--- config.mk ---
export PLATFORM = ihp-sg13g2
export DESIGN_NAME = nibble_frame_packer
export DESIGN_NICKNAME = d
export VERILOG_FILES = /design/src/rtl/nibble_frame_packer_pkg.sv /design/src/rtl/nibble_frame_packer_idle_timer.sv /design/src/rtl/nibble_frame_packer.sv
export SDC_FILE = /design/constraint.sdc
export NUM_CORES = 1
export LEC_CHECK = 0
export ABC_AREA = 1
export ABC_CLOCK_PERIOD_IN_PS = 3900
export BUFFER_PORTS_ARGS = -buffer_cell sg13g2_buf_2
export CORE_ASPECT_RATIO = 1.1
export CORE_MARGIN = 30
export CORE_UTILIZATION = 40
export CTS_BUF_LIST = sg13g2_buf_4 sg13g2_buf_8
export CTS_CLUSTER_SIZE = 7
export DETAILED_ROUTE_END_ITERATION = 8
export PLACE_DENSITY = 0.65
export SLEW_MARGIN = 15
export SYNTH_ARGS = -nofsm -noshare
export SYNTH_HDL_FRONTEND = slang
export SYNTH_SLANG_ARGS = --single-unit
export TNS_END_PERCENT = 1
--- constraint.sdc ---
create_clock -name clk -period 3.9 [get_ports clk]
set_clock_uncertainty 0.05 [all_clocks]
set_input_delay 0.195 -clock clk [delete_from_list [all_inputs] [get_ports clk]]
set_output_delay 0.195 -clock clk [all_outputs]
set_load 0.02 [all_outputs]
--- src/rtl/nibble_frame_packer_pkg.sv ---
// Shared types and constants for the nibble frame packer and its idle timer.
// Frame layout: 16-bit word (4 nibbles) followed by a 24-bit word (6 nibbles), MSB first.
package nibble_frame_pkg;

  typedef logic [2:1][2:1][3:0]      odwwy_t;
  typedef logic [3:2][3:4][2:1][2:4] fzkhr_t;

  typedef enum logic [1:0] {
    COLLECT_A = 2'd0,
    COLLECT_B = 2'd1,
    HOLD      = 2'd2
  } state_e;

  localparam int NIBBLE_W  = 4;
  localparam int A_NIBBLES = 4;
  localparam int B_NIBBLES = 6;
  localparam int FRAME_W   = NIBBLE_W * (A_NIBBLES + B_NIBBLES);

  // Odd parity over the whole 40-bit frame.
  function automatic logic frame_parity(input odwwy_t a, input fzkhr_t b);
    return ^{a, b};
  endfunction

endpackage

--- src/rtl/nibble_frame_packer_idle_timer.sv ---
// Idle-cycle counter: counts enabled cycles up to LIMIT and holds there until cleared.
// LIMIT = 0 removes the counter entirely and the expiry output stays low.
module nibble_idle_timer #(
  parameter int LIMIT = 16
) (
  input  logic clk,
  input  logic rst_n,
  input  logic i_clr,
  input  logic i_en,
  output logic o_expired
);

  generate
    if (LIMIT > 0) begin : g_timer
      localparam int TW = $clog2(LIMIT + 1);
      localparam logic [TW-1:0] LIMIT_V = TW'(LIMIT);

      logic [TW-1:0] r_count;

      always_ff @(posedge clk or negedge rst_n) begin
        if (!rst_n) begin
          r_count <= '0;
        end else if (i_clr) begin
          r_count <= '0;
        end else if (i_en && (r_count != LIMIT_V)) begin
          r_count <= r_count + 1'b1;
        end
      end

      assign o_expired = (r_count == LIMIT_V);
    end else begin : g_no_timer
      assign o_expired = 1'b0;
    end
  endgenerate

endmodule

--- src/rtl/nibble_frame_packer.sv ---
// Packs 10 serial nibbles into a 16-bit + 24-bit frame held behind a valid/ready output.
// Optional odd-parity flag over the frame is enabled by defining NIBBLE_FRAME_PARITY_EN.
module nibble_frame_packer
  import nibble_frame_pkg::*;
#(
  parameter int TIMEOUT_CYCLES = 16,
  parameter int CNT_W          = 16
) (
  input  logic             clk,
  input  logic             rst_n,
  input  logic             in_valid,
  output logic             in_ready,
  input  logic [3:0]       in_nibble,
  output logic             out_valid,
  input  logic             out_ready,
  output odwwy_t           out_odwwy,
  output fzkhr_t           out_fzkhr,
  output bit               out_flag,
  output logic             abort_pulse,
  output logic [CNT_W-1:0] frame_cnt,
  output logic [7:0]       abort_cnt
);

  state_e           r_state;
  logic [2:0]       r_cnt;
  logic [15:0]      r_acc_a;
  logic [19:0]      r_acc_b;
  odwwy_t           r_odwwy;
  fzkhr_t           r_fzkhr;
  logic             r_out_valid;
  logic             r_abort_pulse;
  logic [CNT_W-1:0] r_frame_cnt;
  logic [7:0]       r_abort_cnt;

  state_e           w_state_next;
  logic [2:0]       w_cnt_next;
  logic [15:0]      w_acc_a_next;
  logic [19:0]      w_acc_b_next;
  logic             w_load;
  logic             w_handshake;
  logic             w_accept;
  logic             w_timer_en;
  logic             w_timer_clr;
  logic             w_expired;
  logic             w_abort;
  fzkhr_t           w_frame_fzkhr;

  assign in_ready      = (r_state != HOLD);
  assign w_accept      = in_valid && in_ready;
  assign w_frame_fzkhr = {r_acc_b, in_nibble};

  // Timer only runs while a partial frame exists and the source is idle.
  assign w_timer_en  = !in_valid &&
                       ((r_state == COLLECT_B) || ((r_state == COLLECT_A) && (r_cnt != 3'd0)));
  assign w_timer_clr = w_accept || (r_state == HOLD) || w_abort;
  assign w_abort     = w_expired && !w_accept;

  nibble_idle_timer #(
    .LIMIT (TIMEOUT_CYCLES)
  ) u_idle_timer (
    .clk       (clk),
    .rst_n     (rst_n),
    .i_clr     (w_timer_clr),
    .i_en      (w_timer_en),
    .o_expired (w_expired)
  );

  always_ff @(posedge clk or negedge rst_n) begin
    if (!rst_n) begin
      r_state <= COLLECT_A;
      r_cnt   <= 3'd0;
      r_acc_a <= '0;
      r_acc_b <= '0;
    end else begin
      r_state <= w_state_next;
      r_cnt   <= w_cnt_next;
      r_acc_a <= w_acc_a_next;
      r_acc_b <= w_acc_b_next;
    end
  end

  always_comb begin
    w_state_next = r_state;
    w_cnt_next   = r_cnt;
    w_acc_a_next = r_acc_a;
    w_acc_b_next = r_acc_b;
    w_load       = 1'b0;
    w_handshake  = 1'b0;
    case (r_state)
      COLLECT_A: begin
        if (w_abort) begin
          w_state_next = COLLECT_A;
          w_cnt_next   = 3'd0;
        end else if (w_accept) begin
          w_acc_a_next = {r_acc_a[11:0], in_nibble};
          if (r_cnt == 3'(A_NIBBLES - 1)) begin
            w_state_next = COLLECT_B;
            w_cnt_next   = 3'd0;
          end else begin
            w_cnt_next = r_cnt + 3'd1;
          end
        end
      end
      COLLECT_B: begin
        if (w_abort) begin
          w_state_next = COLLECT_A;
          w_cnt_next   = 3'd0;
        end else if (w_accept) begin
          w_acc_b_next = {r_acc_b[15:0], in_nibble};
          if (r_cnt == 3'(B_NIBBLES - 1)) begin
            w_state_next = HOLD;
            w_cnt_next   = 3'd0;
            w_load       = 1'b1;
          end else begin
            w_cnt_next = r_cnt + 3'd1;
          end
        end
      end
      HOLD: begin
        if (r_out_valid && out_ready) begin
          w_state_next = COLLECT_A;
          w_cnt_next   = 3'd0;
          w_handshake  = 1'b1;
        end
      end
      default: begin
        w_state_next = COLLECT_A;
        w_cnt_next   = 3'd0;
      end
    endcase
  end

  // Frame registers load on the 10th accept so out_valid rises one cycle later.
  always_ff @(posedge clk or negedge rst_n) begin
    if (!rst_n) begin
      r_odwwy     <= '0;
      r_fzkhr     <= '0;
      r_out_valid <= 1'b0;
    end else begin
      if (w_load) begin
        r_odwwy     <= r_acc_a;
        r_fzkhr     <= w_frame_fzkhr;
        r_out_valid <= 1'b1;
      end else if (w_handshake) begin
        r_out_valid <= 1'b0;
      end
    end
  end

  always_ff @(posedge clk or negedge rst_n) begin
    if (!rst_n) begin
      r_abort_pulse <= 1'b0;
      r_frame_cnt   <= '0;
      r_abort_cnt   <= 8'd0;
    end else begin
      r_abort_pulse <= w_abort;
      if (w_handshake) begin
        r_frame_cnt <= r_frame_cnt + 1'b1;
      end
      if (w_abort && (r_abort_cnt != 8'hFF)) begin
        r_abort_cnt <= r_abort_cnt + 8'd1;
      end
    end
  end

`ifdef NIBBLE_FRAME_PARITY_EN
  bit r_flag;

  // Assigning into a 2-state variable turns an X parity into 0.
  always_ff @(posedge clk or negedge rst_n) begin
    if (!rst_n) begin
      r_flag <= 1'b0;
    end else if (w_load) begin
      r_flag <= frame_parity(r_acc_a, w_frame_fzkhr);
    end
  end

  assign out_flag = r_flag;
`else
  assign out_flag = 1'b0;
`endif

  assign out_valid   = r_out_valid;
  assign out_odwwy   = r_odwwy;
  assign out_fzkhr   = r_fzkhr;
  assign abort_pulse = r_abort_pulse;
  assign frame_cnt   = r_frame_cnt;
  assign abort_cnt   = r_abort_cnt;

endmodule

==> results of run 1 <==
state kept, by name, indices dropped and copies added (netlist names):
register,cells
abort_cnt,8
abort_pulse,1
frame_cnt,16
out_fzkhr,24
out_odwwy,16
out_valid,1
r_acc_a,16
r_acc_b,20
r_cnt,3
r_state,2
u_idle_timer.g_timer.r_count,5
power breakdown:
part,switching [mW],internal [mW]
sequential,0.124,2.06
combinational,0.397,0.243
clock,0.257,0.318
total,0.779,2.62
worst max-delay path by stage:
stage	cells past startpoint	endpoint	slack, ns
floorplan	10	frame_cnt[14]	2.41
global placement	10	frame_cnt[14]	2.33
detailed placement	10	frame_cnt[14]	2.23
CTS	10	frame_cnt[14]	2.23
global route	10	frame_cnt[14]	2.04
finish	10	frame_cnt[14]	2.24
final cells by class:
cell class	instances	area [um2]
inverters	63	348.4
flip-flops and latches	112	5487
multi-input cells	253	2304
clock buffers	17	401.0
fillers	1175	10680
tie cells	1	7.258
repair buffers	111	939.9
cell families (layout without fill, tap and decap cells):
kind of cell           Yosys count  in the layout  synth area share
AND/OR/NAND/NOR                140            140            0.1358
flip-flops                     112            112            0.6635
AO/OA/AOI/OAI                   90             90           0.09894
buffers and inverters           80            191           0.05704
XOR/XNOR                        15             15           0.02633
multiplexers                     8              8           0.01755
other                            1              1         0.0008776
layer usage:
metal / global-route usage / up-vias
Metal5: 0 / -
Metal4: 0 / 0
Metal3: 0.07598 / 14
Metal2: 0.1067 / 1396
Metal1: - / 1736
stage by stage:
stage               area, um2  setup WS (ns)  hold slack [ns]
floorplan                8270          2.409           0.2123
global placement         9087          2.325           0.2209
detailed placement       9087          2.227           0.2299
CTS                      9488          2.234           0.1350
global route             9488          2.042           0.1235
finish                   9488          2.239           0.1426
worst register-to-register path: stages, from the launching register on:
cell	delay [ns]
dfrbpq_1	0.23
inv_4	0.04
nand2_2	0.07
nor2_2	0.14
nand4_1	0.24
nor3_2	0.20
nand4_1	0.21
nor3_2	0.19
nand2_1	0.08
nand2_1	0.04
nand2_1	0.05
layout by cell type (no fill, tap or decap):
master	instances
nor2_2	1
tielo	1
nand2_1	87
o21ai_1	75
inv_4	1
xor2_1	6
and3_1	1
nand2b_1	1
buf_1	37
dfrbpq_1	112
inv_1	62
nand2_2	2
buf_2	74
buf_8	17
a22oi_1	1
nand3b_1	1
nor2_1	20
nand4_1	3
xnor2_1	9
mux2_1	8
nand3_1	6
nor2b_1	6
a21oi_1	14
nor3_1	8
nor3_2	4
==> reports/results.txt, run 1 <==
status - finished, violations left
violated checks - max-fanout violations
total congestion overflow - 0
Setup Fix Bufs, Post-CTS - 0
syn_area_per_cell - 18.54 um2
Detail Placement HPWL - 10,970 um
die height - 210.8 um
R2R cell count - 10
Hold Buf Count CTS - 0
IO buf count - 74
Netlist cell types - 23
Top Metal Used - Metal4
DIE AREA - 41,550 um2
Syn-to-layout area delta - 14.72%
Crit Path Max Fanout - 6
number of buffers created by CTS - 17
Worst R2R End - frame_cnt[14]
CTS tree - built
RSZ-0062 raised after global routing - false
starting density of the core - 0.4101
syn nets - 454
Required @ worst endpoint - 3.97 ns
setup TNS - 0 ns
count leader, synth - dfrbpq_1
initial antenna violation count - 0
vias in the first global route - 3,326
maximum capacitance violations - 0
critical path class - reg2reg
post-cts resize count - 0
largest net degree at the start of global routing - 17
Rows - 39
drt via density - 5.648
post-DR wirelength/cell - 24.43 um
Synth Warn # - 1
Ant. Diodes - 0
total power draw - 3.400 mW
CP Buf/Inv Count - 1
Worst Setup Start Kind - register
Worst Tran Pin Value - 0.3188 ns
max incr delay on CP - 0.24 ns
H-tree Lvls - 4
antenna-violating nets left - 0
Post-synth top cells - dfrbpq_1, nand2_1, o21ai_1, inv_1, nor2_1
Area contributors post-synth - dfrbpq_1, o21ai_1, nand2_1
Post-route DRC - 0
flops & latches, synth - 112
Data arrival, critical path - 1.73 ns
final RePlAce weighted congestion - 0.5206
non-filler cells, final - 557
tap cells - 0
R2R setup slack - 2.24 ns
CP delay by family, top - simple AND/OR/NAND/NOR gates
Min Clock Period, post-route - 1.661 ns
first-pass iteration count of the detailed router - 4
Worst R2R Start - r_state[0]
Max Root-Sink Buffers - 2
max-fanout violation count - 1
final hold viol count - 0
VDD IR max - 0.003194 V
Core ar. - 20,170 um2
first-pass GRT wire length - 21,260 um
CP dominant cell by count - nand2_1
slowest CP cell - nand4_1
Die X - 197.1 um
Net count, final - 567
Yosys top cell area share - 0.6635
DRT iter0 DRCs - 85
fmax - 0.6022 GHz
post-synthesis sequential area ratio - 0.6635
routed length on Metal2 - 7282 um
Slew HR - 0.8728
final setup violating endpoints - 0
via count - 3,146
io pins - 76
prevailing post-synth register cell - dfrbpq_1
Synth area leader - dfrbpq_1
# clock sinks - 112
Layout Utilization - 0.4704
Root Buffer - buf_8
Syn Inst Count - 446
Pins Over Slew Limit - 0
GRT Overall Usage - 0.04491
Worst Setup SP - r_state[0]
Leak - 716.2 nW
cell chain of the critical path - inv_4 -> nand2_2 -> nor2_2 -> nand4_1 -> nor3_2 -> nand4_1 -> nor3_2 -> nand2_1 -> nand2_1 -> nand2_1
Clock Latency Late Sink - 0.23 ns
WL final - 13,610 um
Metal4 wire len - 32 um
P per Cell Area - 358.3 nW/um2
share of cells above drive strength 1 - 0.1777
Worst Hold Class - in2async
Clk pin slew, worst setup/hold paths - 0.03 ns
Synth Cell Area - 8270 um2
Final Cycle Share - 0.4258
# placed instances - 540
crit path capture type - register
Metal3 Wirelength - 6294 um
Note: power is estimated with default switching activity, not from simulation.
==> run 2, diff against run 1 <==
ABC_AREA = 0   (was 1)
ABC_CLOCK_PERIOD_IN_PS = 1500   (was 3900)
PLACE_DENSITY = 0.68   (was 0.65)
clock period = 1.5 ns   (was 3.9 ns; I/O delays follow)
==> run 2 against run 1 <==
  * The run still ends with max-fanout violations unresolved
  * Synthesized cell count fell by 27%
  * Sequential share of layout area fell by 0.80 points
  * Worst hold slack got worse by 0.12 ns
  * Routed wire length fell by 1.6%
  * Clock power rose to 2.6 times the previous value
  * Worst setup slack got worse by 2.0 ns
  * Sequential power rose by 85%
  * Utilization fell by 0.86 points
  * Critical path type unchanged
  * Critical endpoint is now out_odwwy[1]
  * Largest cell class unchanged
  * Largest power group unchanged
  * Highest routed layer unchanged
==> reports/results.txt, run 2 <==
status - finished, violations left (unchanged)
violated checks - max-fanout violations (unchanged)
Metal3 Wirelength - 6582 um (was 6294 um)
Worst Setup SP - r_cnt[0] (was r_state[0])
Layout Utilization - 0.4618 (was 0.4704)
total power draw - 5.585 mW (was 3.400 mW)
# clock sinks - 112 (unchanged)
Min Clock Period, post-route - 1.295 ns (was 1.661 ns)
post-DR wirelength/cell - 30.23 um (was 24.43 um)
dpl ws - 0.2077 ns (was 2.227 ns)
Simple-Gate Fraction of Synth Area - 0.09677 (was 0.1358)
R2R cell count - 6 (was 10)
Setup Fix Bufs, Post-CTS - 0 (unchanged)
Pins Over Slew Limit - 0 (unchanged)
Synth Cell Area - 8419 um2 (was 8270 um2)
flops & latches, synth - 112 (unchanged)
post-synthesis sequential area ratio - 0.6517 (was 0.6635)
VDD IR max - 0.005746 V (was 0.003194 V)
Post-route DRC - 0 (unchanged)
IO buf count - 74 (unchanged)
commonest non-fill, non-tap cell in the layout - dfrbpq_1 (unchanged)
routed length on Metal2 - 6740 um (was 7282 um)
syn nets - 334 (was 454)
CP delay by family, top - simple AND/OR/NAND/NOR gates (unchanged)
io pins - 76 (unchanged)
tap cells - 0 (unchanged)
cell chain of the critical path - nor2b_1 -> nand2_1 -> nor2_2 -> buf_8 -> buf_1 -> mux2_1 (was inv_4 -> nand2_2 -> nor2_2 -> nand4_1 -> nor3_2 -> nand4_1 -> nor3_2 -> nand2_1 -> nand2_1 -> nand2_1)
Syn-to-layout area delta - 14.27% (was 14.72%)
largest net degree at the start of global routing - 17 (unchanged)
Worst Tran Pin Value - 0.2951 ns (was 0.3188 ns)
post-cts resize count - 0 (unchanged)
H-tree Lvls - 4 (unchanged)
DRT iter0 DRCs - 141 (was 85)
Data arrival, critical path - 1.35 ns (was 1.73 ns)
Netlist cell types - 32 (was 23)
final setup violating endpoints - 0 (unchanged)
max FFs per register - 24 (unchanged)
Core ar. - 20,830 um2 (was 20,170 um2)
Area after DPL - 9186 um2 (was 9087 um2)
antenna-violating nets left - 0 (unchanged)
fill cell count - 1,148 (was 1,175)
Crit Path Max Fanout - 8 (was 6)
Worst R2R Start - r_cnt[0] (was r_state[0])
WL final - 13,390 um (was 13,610 um)
prevailing post-synth register cell - dfrbpq_1 (unchanged)
Leak - 765.6 nW (was 716.2 nW)
CP Buf/Inv Count - 2 (was 1)
max-fanout violation count - 1 (unchanged)
Net count, final - 453 (was 567)
P per Cell Area - 580.6 nW/um2 (was 358.3 nW/um2)
Metal4 Track Usage GR - 0 (unchanged)
first-pass GRT wire length - 20,550 um (was 21,260 um)
DIE AREA - 42,080 um2 (was 41,550 um2)
syn_area_per_cell - 25.82 um2 (was 18.54 um2)
vias in the first global route - 2,935 (was 3,326)
maximum capacitance violations - 0 (unchanged)
starting density of the core - 0.4042 (was 0.4101)
Detail Placement HPWL - 10,420 um (was 10,970 um)
PnR worst setup slack - 0.2054 ns (was 2.239 ns)
final RePlAce weighted congestion - 0.5374 (was 0.5206)
die height - 212.2 um (was 210.8 um)
final hold viol count - 0 (unchanged)
slowest CP cell - dfrbpq_1 (was nand4_1)
CTS tree - built (unchanged)
drt via density - 6.000 (was 5.648)
critical path class - reg2reg (unchanged)
Worst R2R End - out_odwwy[1] (was frame_cnt[14])
XOR/XNOR Fraction of Synth Area - 0.04655 (was 0.02633)
count leader, synth - dfrbpq_1 (unchanged)
main combinational cell family by area after synthesis - multiplexers (was simple AND/OR/NAND/NOR gates)
R2R setup slack - 0.21 ns (was 2.24 ns)
Required @ worst endpoint - 1.56 ns (was 3.97 ns)
number of buffers created by CTS - 17 (unchanged)
Hold EP - out_fzkhr[3]
Compound-Gate Fraction of Synth Area - 0.01271 (was 0.09894)
Clock Latency Late Sink - 0.23 ns (about the same)
Clk pin slew, worst setup/hold paths - 0.03 ns (about the same)
Yosys top cell area share - 0.6517 (was 0.6635)
Synth Warn # - 1 (unchanged)
Root Buffer - buf_8 (unchanged)
Max Root-Sink Buffers - 2 (unchanged)
post-synthesis mux area share - 0.1659 (was 0.01755)
via count - 2,658 (was 3,146)
final instance area - 9620 um2 (was 9488 um2)
Global Route Metal2 Usage - 0.09978 (was 0.1067)
initial antenna violation count - 0 (unchanged)
Metal4 wire len - 68 um (was 32 um)
Slew HR - 0.8823 (was 0.8728)
Metal3 Use GR - 0.07708 (was 0.07598)
layer with the highest usage - Metal2 (unchanged)
Final Cycle Share - 0.8631 (was 0.4258)
Post-synth top cells - dfrbpq_1, mux2_1, xnor2_1, nand2_1, nand4_1 (was dfrbpq_1, nand2_1, o21ai_1, inv_1, nor2_1)
total congestion overflow - 0 (unchanged)
RSZ-0062 raised after global routing - false (unchanged)
Worst Setup Start Kind - register (unchanged)
Rows - 40 (was 39)
Worst Hold Launch - in_nibble[3]
Area contributors post-synth - dfrbpq_1, mux2_1, xnor2_1 (was dfrbpq_1, o21ai_1, nand2_1)
Worst Hold Class - in2reg (was in2async)
setup TNS - 0 ns (unchanged)
GRT Overall Usage - 0.04375 (was 0.04491)
Syn Inst Count - 326 (was 446)
Ant. Diodes - 0 (unchanged)
most frequent cells in the layout - dfrbpq_1, buf_2, mux2_1 (was dfrbpq_1, nand2_1, o21ai_1)
crit path capture type - register (unchanged)
fmax - 0.7725 GHz (was 0.6022 GHz)
Die X - 198.3 um (was 197.1 um)
max incr delay on CP - 0.24 ns (about the same)
first-pass iteration count of the detailed router - 4 (unchanged)
WHS Path Cells - 2
share of cells above drive strength 1 - 0.2415 (was 0.1777)
Synth area leader - dfrbpq_1 (unchanged)
run 2: cell count changes after synthesis, moves of 8 or more:
cell,before,now
a21oi_1,14,3
buf_1,17,3
inv_1,62,2
mux2_1,8,77
nand2_1,87,14
nand4_1,3,14
nor2_1,20,12
o21ai_1,75,5
run 2: cell type report:
cell class                      instances  area (um2)  share of cell area
Tie cell                                1       7.258           0.0007544
Sequential cell                       112        5487              0.5704
Multi-Input combinational cell        200        2711              0.2818
Clock buffer                           17       401.0             0.04168
Inverter                                2       10.89            0.001132
Timing Repair Buffer                  111        1003              0.1043
run 2: worst max path at each step:
stage / endpoint / slack (ns) / cells past startpoint
finish: out_odwwy[1] / 0.21 / 6
global route: out_odwwy[14] / 0.11 / 6
CTS: out_odwwy[1] / 0.19 / 6
detailed placement: out_odwwy[1] / 0.21 / 6
global placement: frame_cnt[10] / 0.24 / 4
floorplan: frame_cnt[10] / 0.33 / 4
run 2: per-stage QoR:
step                hold slack [ns]  cells
floorplan                    0.1220    326
global placement             0.2212    422
detailed placement           0.2267    424
CTS                       0.0006880    441
global route               0.008551    443
finish                      0.02515    443
run 2: layer usage:
metal,vias to the layer above,part of all wire
Metal5,-,0
Metal4,0,0.0051
Metal3,18,0.49
Metal2,1168,0.50
Metal1,1472,-
run 2: what timing repair did:
item                                   4_1_cts  5_1_grt
hold buffers                                 0        2
setup endpoints to repair                    0        0
endpoints found under the hold margin        0        2
run 2: cells by family after synthesis:
kind of cell | after synthesis
mux | 77
compound gates | 11
flops | 112
other cells | 1
buf+inv | 13
xor+xnor | 27
simple gates | 85
run 2: report_power, final:
group          switching (mW)  total [mW]  internal (mW)
clock                   0.660        1.49          0.826
sequential            0.00376        4.03           4.02
combinational          0.0493      0.0729         0.0235
total                   0.713        5.59           4.87
==> run 3, diff against run 2 <==
CORE_UTILIZATION = 25   (was 40)
PLACE_DENSITY = 0.47   (was 0.68)
==> run 3 against run 2 <==
  * The flow still finishes with violations (max-fanout violations)
  * Global-route usage is 0.85 points lower
  * Clock-buffer cell count did not move
  * First-iteration DRC count decreased by 11%
  * Combinational power up 4.0%
  * Critical path type unchanged
  * Critical endpoint unchanged
  * Largest cell class unchanged
==> reports/results.txt, run 3 (synthesis gave the netlist of run 2 again) <==
Max Root-Sink Buffers - 2 (unchanged)
Die X - 235.0 um (was 198.3 um)
Worst Hold Class - in2reg (unchanged)
maximum capacitance violations - 0 (unchanged)
via count - 2,733 (was 2,658)
cell chain of the critical path - nor2b_1 -> nand2_1 -> nor2_2 -> buf_1 -> buf_2 -> mux2_1 (was nor2b_1 -> nand2_1 -> nor2_2 -> buf_8 -> buf_1 -> mux2_1)
Detail Placement HPWL - 11,570 um (was 10,420 um)
total congestion overflow - 0 (unchanged)
Worst Hold Launch - in_valid (was in_nibble[3])
number of buffers created by CTS - 17 (unchanged)
Crit Path Max Fanout - 8 (unchanged)
commonest non-fill, non-tap cell in the layout - dfrbpq_1 (unchanged)
final RePlAce weighted congestion - 0.4961 (was 0.5374)
Worst Tran Pin Value - 0.2724 ns (was 0.2951 ns)
drt via density - 6.114 (was 6.000)
Post-route DRC - 0 (unchanged)
final setup violating endpoints - 0 (unchanged)
Root Buffer - buf_8 (unchanged)
Worst Setup Start Kind - register (unchanged)
WL final - 14,970 um (was 13,390 um)
Clock Latency Late Sink - 0.24 ns (was 0.23 ns)
Slew HR - 0.8914 (was 0.8823)
final instance area - 9649 um2 (was 9620 um2)
Final Cycle Share - 0.8881 (was 0.8631)
VDD IR max - 0.002760 V (was 0.005746 V)
Worst R2R Start - r_cnt[0] (unchanged)
Net count, final - 457 (was 453)
slowest CP cell - dfrbpq_1 (unchanged)
area of the multi-input gates - 2711 um2 (unchanged)
Worst Setup SP - r_cnt[0] (unchanged)
tap cells - 0 (unchanged)
Required @ worst endpoint - 1.57 ns (was 1.56 ns)
Rows - 50 (was 40)
Pins Over Slew Limit - 0 (unchanged)
first-pass GRT wire length - 22,980 um (was 20,550 um)
Min Clock Period, post-route - 1.332 ns (was 1.295 ns)
io pins - 76 (unchanged)
max incr delay on CP - 0.25 ns (was 0.24 ns)
max FFs per register - 24 (unchanged)
DRT iter0 DRCs - 125 (was 141)
initial antenna violation count - 0 (unchanged)
Setup Fix Bufs, Post-CTS - 0 (unchanged)
post-DR wirelength/cell - 33.48 um (was 30.23 um)
fill cell count - 2,146 (was 1,148)
Syn-to-layout area delta - 14.61% (was 14.27%)
violated checks - max-fanout violations (unchanged)
first-pass iteration count of the detailed router - 4 (unchanged)
vias in the first global route - 3,093 (was 2,935)
share of cells above drive strength 1 - 0.2349 (was 0.2415)
critical path class - reg2reg (unchanged)
largest net degree at the start of global routing - 17 (unchanged)
H-tree Lvls - 4 (unchanged)
die height - 252.5 um (was 212.2 um)
final hold viol count - 0 (unchanged)
DIE AREA - 59,320 um2 (was 42,080 um2)
most frequent cells in the layout - dfrbpq_1, buf_2, mux2_1 (unchanged)
fmax - 0.7506 GHz (was 0.7725 GHz)
P per Cell Area - 582.0 nW/um2 (was 580.6 nW/um2)
GRT Overall Usage - 0.03525 (was 0.04375)
Leak - 1514 nW (was 765.6 nW)
register area - 5487 um2 (unchanged)
# clock sinks - 112 (unchanged)
antenna-violating nets left - 0 (unchanged)
Clk pin slew, worst setup/hold paths - 0.04 ns (was 0.03 ns)
Data arrival, critical path - 1.41 ns (was 1.35 ns)
setup TNS - 0 ns (unchanged)
post-cts resize count - 0 (unchanged)
RSZ-0062 raised after global routing - false (unchanged)
status - finished, violations left (unchanged)
IO buf count - 74 (unchanged)
Core ar. - 33,020 um2 (was 20,830 um2)
crit path capture type - register (unchanged)
Area after DPL - 9183 um2 (was 9186 um2)
starting density of the core - 0.2549 (was 0.4042)
CTS tree - built (unchanged)
max-fanout violation count - 1 (unchanged)
Ant. Diodes - 0 (unchanged)
## run 3: changes by cell type in the layout (fill, tap and decap cells not counted), sizes merged
cell         change
buf              +2
dlygate4sd3      +2
## run 3: timing repair
action | 4_1_cts | 5_1_grt
endpoints found under the setup margin | 0 | 0
hold buffers | 2 | 2
hold endpoints to repair | 5 | 4
## run 3: critical path: cells and delay by family, from the launching register on
| family | cells | cell delay [ns] |
|---|---|---|
| buf+inv | 2 | 0.31 |
| flops | 1 | 0.25 |
| mux | 1 | 0.18 |
| simple gates | 3 | 0.41 |
## run 3: cell type report
cell class              instances  share of cell area
multi-input cells             200              0.2809
repair buffers                115              0.1070
tie cells                       1           0.0007522
flip-flops and latches        112              0.5686
clock buffers                  17             0.04156
inverters                       2            0.001128
## run 3: path summary, 6_finish.rpt
path / to / slack (ns) / depth (start not counted)
setup reg to reg: out_odwwy[1] / 0.17 / 6
hold / removal: u_idle_timer.g_timer.r_count[4] / 0.1 / 3
hold reg to reg: frame_cnt[15] / 0.24 / 1
max in group asynchronous: frame_cnt[14] / 0.84 / 4
setup / recovery: out_odwwy[1] / 0.17 / 6
min in group asynchronous: u_idle_timer.g_timer.r_count[3] / 0.17 / 2
## run 3: report_power, final
group / switching, mW / total (mW) / internal (mW)
clock network: 0.688 / 1.52 / 0.826
registers: 0.00414 / 4.02 / 4.02
logic: 0.0513 / 0.0758 / 0.0245
## run 3: metrics by stage
stage          hold slack [ns]  cells  power, mW  utilization  setup slack, ns
2_1_floorplan           0.1220    326      4.076            -           0.3260
3_3_place_gp            0.2219    426      4.138       0.2781           0.2216
3_5_place_dp            0.2265    426      4.139       0.2781           0.1757
4_1_cts               0.001144    445      5.684       0.2912           0.1582
5_1_grt                0.04486    447      5.805       0.2922          0.04467
6_report               0.09862    447      5.616       0.2922           0.1678
## run 3: routing by layer
metal / vias to the layer above / GRT usage / routed length, um
Metal5: - / 0 / 0
Metal4: 0 / 0 / 67
Metal3: 16 / 0.06088 / 6986
Metal2: 1234 / 0.08191 / 7912
Metal1: 1483 / - / -
